===== config.mk =====
export PLATFORM = ihp-sg13g2
export DESIGN_NAME = stream_rr_arbiter_flat
export DESIGN_NICKNAME = d
export VERILOG_FILES = /design/src/rtl/stream_rr_arbiter_if.sv /design/src/rtl/stream_rr_arbiter.sv /design/src/flat_wrapper.sv
export SDC_FILE = /design/constraint.sdc
export NUM_CORES = 1
export LEC_CHECK = 0
export ABC_CLOCK_PERIOD_IN_PS = 4000
export BUFFER_PORTS_ARGS = -buffer_cell sg13g2_buf_2
export CAP_MARGIN = 5
export CORE_ASPECT_RATIO = 0.6
export CORE_UTILIZATION = 25
export DETAILED_ROUTE_END_ITERATION = 10
export GPL_TIMING_DRIVEN = 0
export SLEW_MARGIN = 15
export SYNTH_ARGS = -nofsm -noshare
export SYNTH_HDL_FRONTEND = slang
export SYNTH_SLANG_ARGS = --single-unit

===== constraint.sdc =====
create_clock -name clk -period 4 [get_ports clk]
set_input_delay 0.2 -clock clk [delete_from_list [all_inputs] [get_ports clk]]
set_output_delay 0.2 -clock clk [all_outputs]
set_load 0.05 [all_outputs]

===== src/rtl/stream_rr_arbiter_if.sv =====
// Stream bundle between N requesters and the round-robin arbiter.
//   in_valid/in_ready/in_data/in_last : N request streams, requester i data
//                                       in in_data[i*WIDTH +: WIDTH]
//   out_valid/out_ready/out_data/out_last/out_id : merged output stream
// Modports:
//   master : the arbiter (drives in_ready and the out_* stream)
//   slave  : the environment (requesters plus downstream sink)
interface stream_rr_arbiter_if #(
    parameter int WIDTH = 32,
    parameter int N     = 4
);
    localparam int IDW = (N > 2) ? $clog2(N) : 1;

    logic [N-1:0]       in_valid;
    logic [N-1:0]       in_ready;
    logic [N*WIDTH-1:0] in_data;
    logic [N-1:0]       in_last;
    logic [WIDTH-1:0]   out_data;
    logic               out_last;
    logic [IDW-1:0]     out_id;
    logic               out_valid;
    logic               out_ready;

    modport master (
        input  in_valid, in_data, in_last, out_ready,
        output in_ready, out_data, out_last, out_id, out_valid
    );

    modport slave (
        output in_valid, in_data, in_last, out_ready,
        input  in_ready, out_data, out_last, out_id, out_valid
    );
endinterface


===== src/rtl/stream_rr_arbiter.sv =====
// Packet-aware round-robin arbiter merging N valid/ready streams into one
// registered output stream. A requester that wins keeps the grant until its
// last beat is accepted; the search pointer then moves just past it.
// Ports:
//   clk  : clock, rising edge
//   rst  : synchronous active-high reset
//   busy : high while a multi-beat packet holds the lock
//   bus  : stream bundle (master modport), see stream_rr_arbiter_if
module stream_rr_arbiter #(
    parameter int WIDTH = 32,
    parameter int N     = 4
) (
    input  logic                clk,
    input  logic                rst,
    output logic                busy,
    stream_rr_arbiter_if.master bus
);
    localparam int IDW = (N > 2) ? $clog2(N) : 1;

    typedef enum logic {IDLE, LOCKED} state_t;

    state_t         state, state_next;
    logic [IDW-1:0] ptr, lock_id, winner, src;
    logic           found, can_load, accept, src_last;
    logic [WIDTH-1:0] src_data;

    assign can_load = ~bus.out_valid | bus.out_ready;

    // Rotating priority search starting at ptr. Iterating from the farthest
    // offset down lets the nearest valid requester overwrite the result.
    always_comb begin : search
        logic [IDW:0] idx;
        idx    = '0;
        winner = '0;
        found  = 1'b0;
        for (int k = N - 1; k >= 0; k--) begin
            idx = {1'b0, ptr} + (IDW+1)'(k);
            if (idx >= (IDW+1)'(N))
                idx = idx - (IDW+1)'(N);
            if (bus.in_valid[idx[IDW-1:0]]) begin
                winner = idx[IDW-1:0];
                found  = 1'b1;
            end
        end
    end

    // While locked the grant is fixed, so in_ready never looks at in_valid.
    always_comb begin
        bus.in_ready = '0;
        if (state == LOCKED)
            bus.in_ready[lock_id] = can_load;
        else if (can_load && found)
            bus.in_ready[winner] = 1'b1;
    end

    assign src      = (state == LOCKED) ? lock_id : winner;
    assign accept   = |(bus.in_valid & bus.in_ready);
    assign src_data = bus.in_data[int'(src)*WIDTH +: WIDTH];
    assign src_last = bus.in_last[src];
    assign busy     = (state == LOCKED);

    always_comb begin
        state_next = state;
        if (accept)
            state_next = src_last ? IDLE : LOCKED;
    end

    always_ff @(posedge clk) begin
        if (rst)
            state <= IDLE;
        else
            state <= state_next;
    end

    always_ff @(posedge clk) begin
        if (rst) begin
            ptr           <= '0;
            lock_id       <= '0;
            bus.out_valid <= 1'b0;
            bus.out_data  <= '0;
            bus.out_last  <= 1'b0;
            bus.out_id    <= '0;
        end else begin
            if (accept) begin
                // Load and drain may coincide: the new beat simply replaces
                // the departing one, so out_valid stays high.
                bus.out_valid <= 1'b1;
                bus.out_data  <= src_data;
                bus.out_last  <= src_last;
                bus.out_id    <= src;
                if (src_last)
                    ptr <= (src == IDW'(N - 1)) ? '0 : src + 1'b1;
                else
                    lock_id <= src;
            end else if (bus.out_ready) begin
                bus.out_valid <= 1'b0;
            end
        end
    end
endmodule

===== src/flat_wrapper.sv =====
// flat-port wrapper written by rule: the top's interface ports become plain ports
module stream_rr_arbiter_flat 
#(
    parameter int WIDTH = 32,
    parameter int N     = 4
)
  (clk, rst, busy, bus_in_valid, bus_in_data, bus_in_last, bus_out_ready, bus_in_ready, bus_out_data, bus_out_last, bus_out_id, bus_out_valid);
  stream_rr_arbiter_if #(.WIDTH(WIDTH), .N(N)) bus_i ();
  input  logic clk;
  input  logic rst;
  output logic busy;
  input wire logic [$bits(bus_i.in_valid)-1:0] bus_in_valid;
  input wire logic [$bits(bus_i.in_data)-1:0] bus_in_data;
  input wire logic [$bits(bus_i.in_last)-1:0] bus_in_last;
  input wire logic [$bits(bus_i.out_ready)-1:0] bus_out_ready;
  output wire logic [$bits(bus_i.in_ready)-1:0] bus_in_ready;
  output wire logic [$bits(bus_i.out_data)-1:0] bus_out_data;
  output wire logic [$bits(bus_i.out_last)-1:0] bus_out_last;
  output wire logic [$bits(bus_i.out_id)-1:0] bus_out_id;
  output wire logic [$bits(bus_i.out_valid)-1:0] bus_out_valid;
  assign bus_i.in_valid = bus_in_valid;
  assign bus_i.in_data = bus_in_data;
  assign bus_i.in_last = bus_in_last;
  assign bus_i.out_ready = bus_out_ready;
  assign bus_in_ready = bus_i.in_ready;
  assign bus_out_data = bus_i.out_data;
  assign bus_out_last = bus_i.out_last;
  assign bus_out_id = bus_i.out_id;
  assign bus_out_valid = bus_i.out_valid;
  stream_rr_arbiter #(.WIDTH(WIDTH), .N(N)) u_core (.clk(clk), .rst(rst), .busy(busy), .bus(bus_i));
endmodule

==> results.py <==
metrics = {
    "hold_path": {
        "hold_path_class": "input pin to flip-flop",
    },
    "floorplan": {
        "dieWidth_um": 220,
        "coreArea_um2": 19500,
        "ioPinCount": 180,
        "nWellTaps": 0,
        "start_util_pct": 26.3,
        "dieArea_um2": 32100,
        "die_h_um": 146,
        "rows": 28,
    },
    "global_route": {
        "grt_pass1_wl_um": 24500,
        "antenna_found_initial": 0,
        "grt_max_degree": 9,
        "grtUsagemetal4_pct": 0,
        "grt_pass1_vias": 3231,
        "grt_overflow": 0,
        "metal2_usage_pct": 16.7,
        "grt.busiest_layer": "Metal2",
        "use_metal3_pct": 11.4,
        "track_usage_pct": 6.88,
    },
    "critical_path": {
        "crit_arrival_ns": 2.28,
        "endpoint": "u_core.bus.out_data[10]$_SDFFE_PP0P_",
        "r2r_cells": 12,
        "r2r_end": "u_core.bus.out_data[10]$_SDFFE_PP0P_",
        "reg2reg_from": "u_core.busy$_SDFFE_PP0P_",
        "rrSetupSlack_ns": 1.77,
        "setup.worst_path.end_class": "flip-flop",
        "critPathKind": "flip-flop to flip-flop",
        "crit_fanout": 8,
        "crit_required_ns": 4.05,
        "critPathLaunch": "u_core.busy$_SDFFE_PP0P_",
        "cp-start-kind": "flip-flop",
    },
    "sta": {
        "drv_fanout": 0,
        "post-route-period-util_pct": 55.8,
        "worstMarginPinSlew_ns": 0.407,
        "max_freq_ghz": 0.448,
        "slew_headroom_pct": 83.8,
        "tns_ns": 0,
        "skew_ns": 0.00447,
        "rsz0062_at_grt": "false",
        "maxSlewViolCount": 0,
        "holdWs_ns": 0.289,
        "hold_violations": 0,
        "setup_viol": 0,
        "fin_crit_ns": 2.23,
        "worst_slack_ns": 1.77,
    },
    "logic_synthesis": {
        "synth_common_cells": "72 x nand2_1, 41 x dfrbpq_1, 40 x a21oi_1",
        "ys_seq_area_share_pct": 39.1,
        "yosys_register_bits": 41,
        "yosysWarnings": 1,
        "synth_area_leader_cell": "dfrbpq_1",
        "synth_cell_types": 29,
        "syn_avg_cell_area_um2": 18.1,
        "yosys-top-cells-area": "dfrbpq_1 39%, mux4_1 24%, nand2_1 10%",
        "synth_ff_type": "dfrbpq_1",
        "synth_most_common_cell": "nand2_1",
        "synthCells": 284,
        "synth_top_area_share_pct": 39.1,
        "syn_area_um2": 5130,
    },
    "outcome": {
        "status": "complete, no violations",
    },
    "finish": {
        "fin_area_um2": 7440,
        "syn_to_final_growth_pct": 45.0,
        "diodes": 0,
        "final_util_pct": 38.1,
        "stdcell_count": 539,
        "final_nets": 673,
        "regArea_um2": 2010,
        "num-fill-cells": 1265,
        "multiInputGateArea_um2": 2820,
        "drive_gt1_share_pct": 36.9,
    },
    "detailed_routing": {
        "viasPerCell": 5.45,
        "drt_iter0_drc": 130,
        "routed_wl_um": 16700,
        "route.detailed.drc": 0,
        "drt_first_pass_iters": 4,
        "routedWlPerCell_um": 30.9,
        "num_vias": 2936,
        "ant_nets": 0,
    },
    "power_and_ir_drop": {
        "power_density_nw_per_um2": 364,
        "leakage_nw": 792,
        "peakVddDrop_mv": 4.65,
        "total_power_mw": 2.71,
    },
    "place": {
        "hpwl_um": 14700,
        "port_buffers": 178,
        "placedCellCount": 523,
        "pre_cts_slack_ns": 1.75,
        "gp_congestion": 0.643,
        "place_area_um2": 7190,
    },
    "clock_tree": {
        "root_buffer": "buf_8",
        "numCtsBuffers": 9,
        "path_clk_slew_ns": 0.03,
        "cts_max_path_buffers": 2,
        "cts_max_level": 3,
        "cts_resized": 0,
        "worstSkewPairLatency_ns": 0.18,
        "ctsHoldBuffers": 0,
        "clock-sinks": 41,
        "cts_tree": "built",
        "cts_setup_buffers": 0,
    },
    "job": {
        "drv_cap": 0,
    },
}
per-layer routing:
layer,wire [um],share of wire [%]
Metal4,193,1.2
Metal3,7490,45
Metal2,8970,54
Metal5,0,0
cell usage in the layout (no fill, tap or decap), types with 3 or more instances in the layout:
cell and n:
dfrbpq_1 41, a22oi_1 5, mux4_1 32, a21o_1 3
buf_1 32, o21ai_1 6, a221oi_1 3, mux2_1 8
nor2b_1 6, nor2_1 11, buf_2 185, a21oi_1 40
inv_1 17, nand2b_1 6, nand2_1 72, buf_8 12
tiehi 41
state kept, by name, indices dropped and copies added, names as in the netlist:
signal	count
u_core.bus.out_valid	1
u_core.bus.out_data	32
u_core.lock_id	2
u_core.busy	1
u_core.bus.out_last	1
u_core.ptr	2
u_core.bus.out_id	2
report_power, final:
part / switching, mW / total, mW / internal (mW)
clock network: 0.117 / 0.288 / 0.171
registers: 0.0601 / 0.851 / 0.791
logic: 0.832 / 1.57 / 0.737
total: 1.01 / 2.71 / 1.70
cell families (layout without fill, tap and decap cells):
family,count (synthesis),count (layout),synth area share [%]
simple gates,110,110,17.0
mux,40,40,26.6
other cells,1,41,0.141
xor+xnor,2,2,0.566
buf+inv,33,248,5.80
flops,41,41,39.1
compound gates,57,57,10.8
worst min-delay path by stage:
stage	startpoint	endpoint	slack, ns	cells past startpoint
floorplan	u_core.lock_id[0]$_SDFFE_PP0P_	u_core.lock_id[0]$_SDFFE_PP0P_	0.34	2
global placement	u_core.bus.out_data[27]$_SDFFE_PP0P_	u_core.bus.out_data[27]$_SDFFE_PP0P_	0.29	2
detailed placement	u_core.bus.out_data[18]$_SDFFE_PP0P_	u_core.bus.out_data[18]$_SDFFE_PP0P_	0.29	2
CTS	bus_out_ready	u_core.bus.out_valid$_SDFFE_PP0P_	0.29	3
global route	bus_out_ready	u_core.bus.out_valid$_SDFFE_PP0P_	0.31	3
finish	bus_out_ready	u_core.bus.out_valid$_SDFFE_PP0P_	0.29	3
final cells by class:
| cell class | instances | share of cell area, % |
|---|---|---|
| buffer | 23 | 3.27 |
| clock buffer | 9 | 2.85 |
| clock inverter | 7 | 0.512 |
| inverter | 10 | 0.732 |
| multi-input combinational | 209 | 37.9 |
| sequential | 41 | 27.0 |
| tie | 41 | 4.00 |
| timing repair buffer | 199 | 23.8 |
critical path: stages, from the launching register on:
cell,delay (ns)
dfrbpq_1,0.17
buf_2,0.08
buf_1,0.14
or2_1,0.13
or4_1,0.16
nand3_1,0.06
buf_4,0.11
buf_1,0.30
buf_8,0.16
buf_1,0.33
mux4_1,0.33
nand2_1,0.05
a21oi_1,0.07
Note: power is estimated with default switching activity, not from simulation.
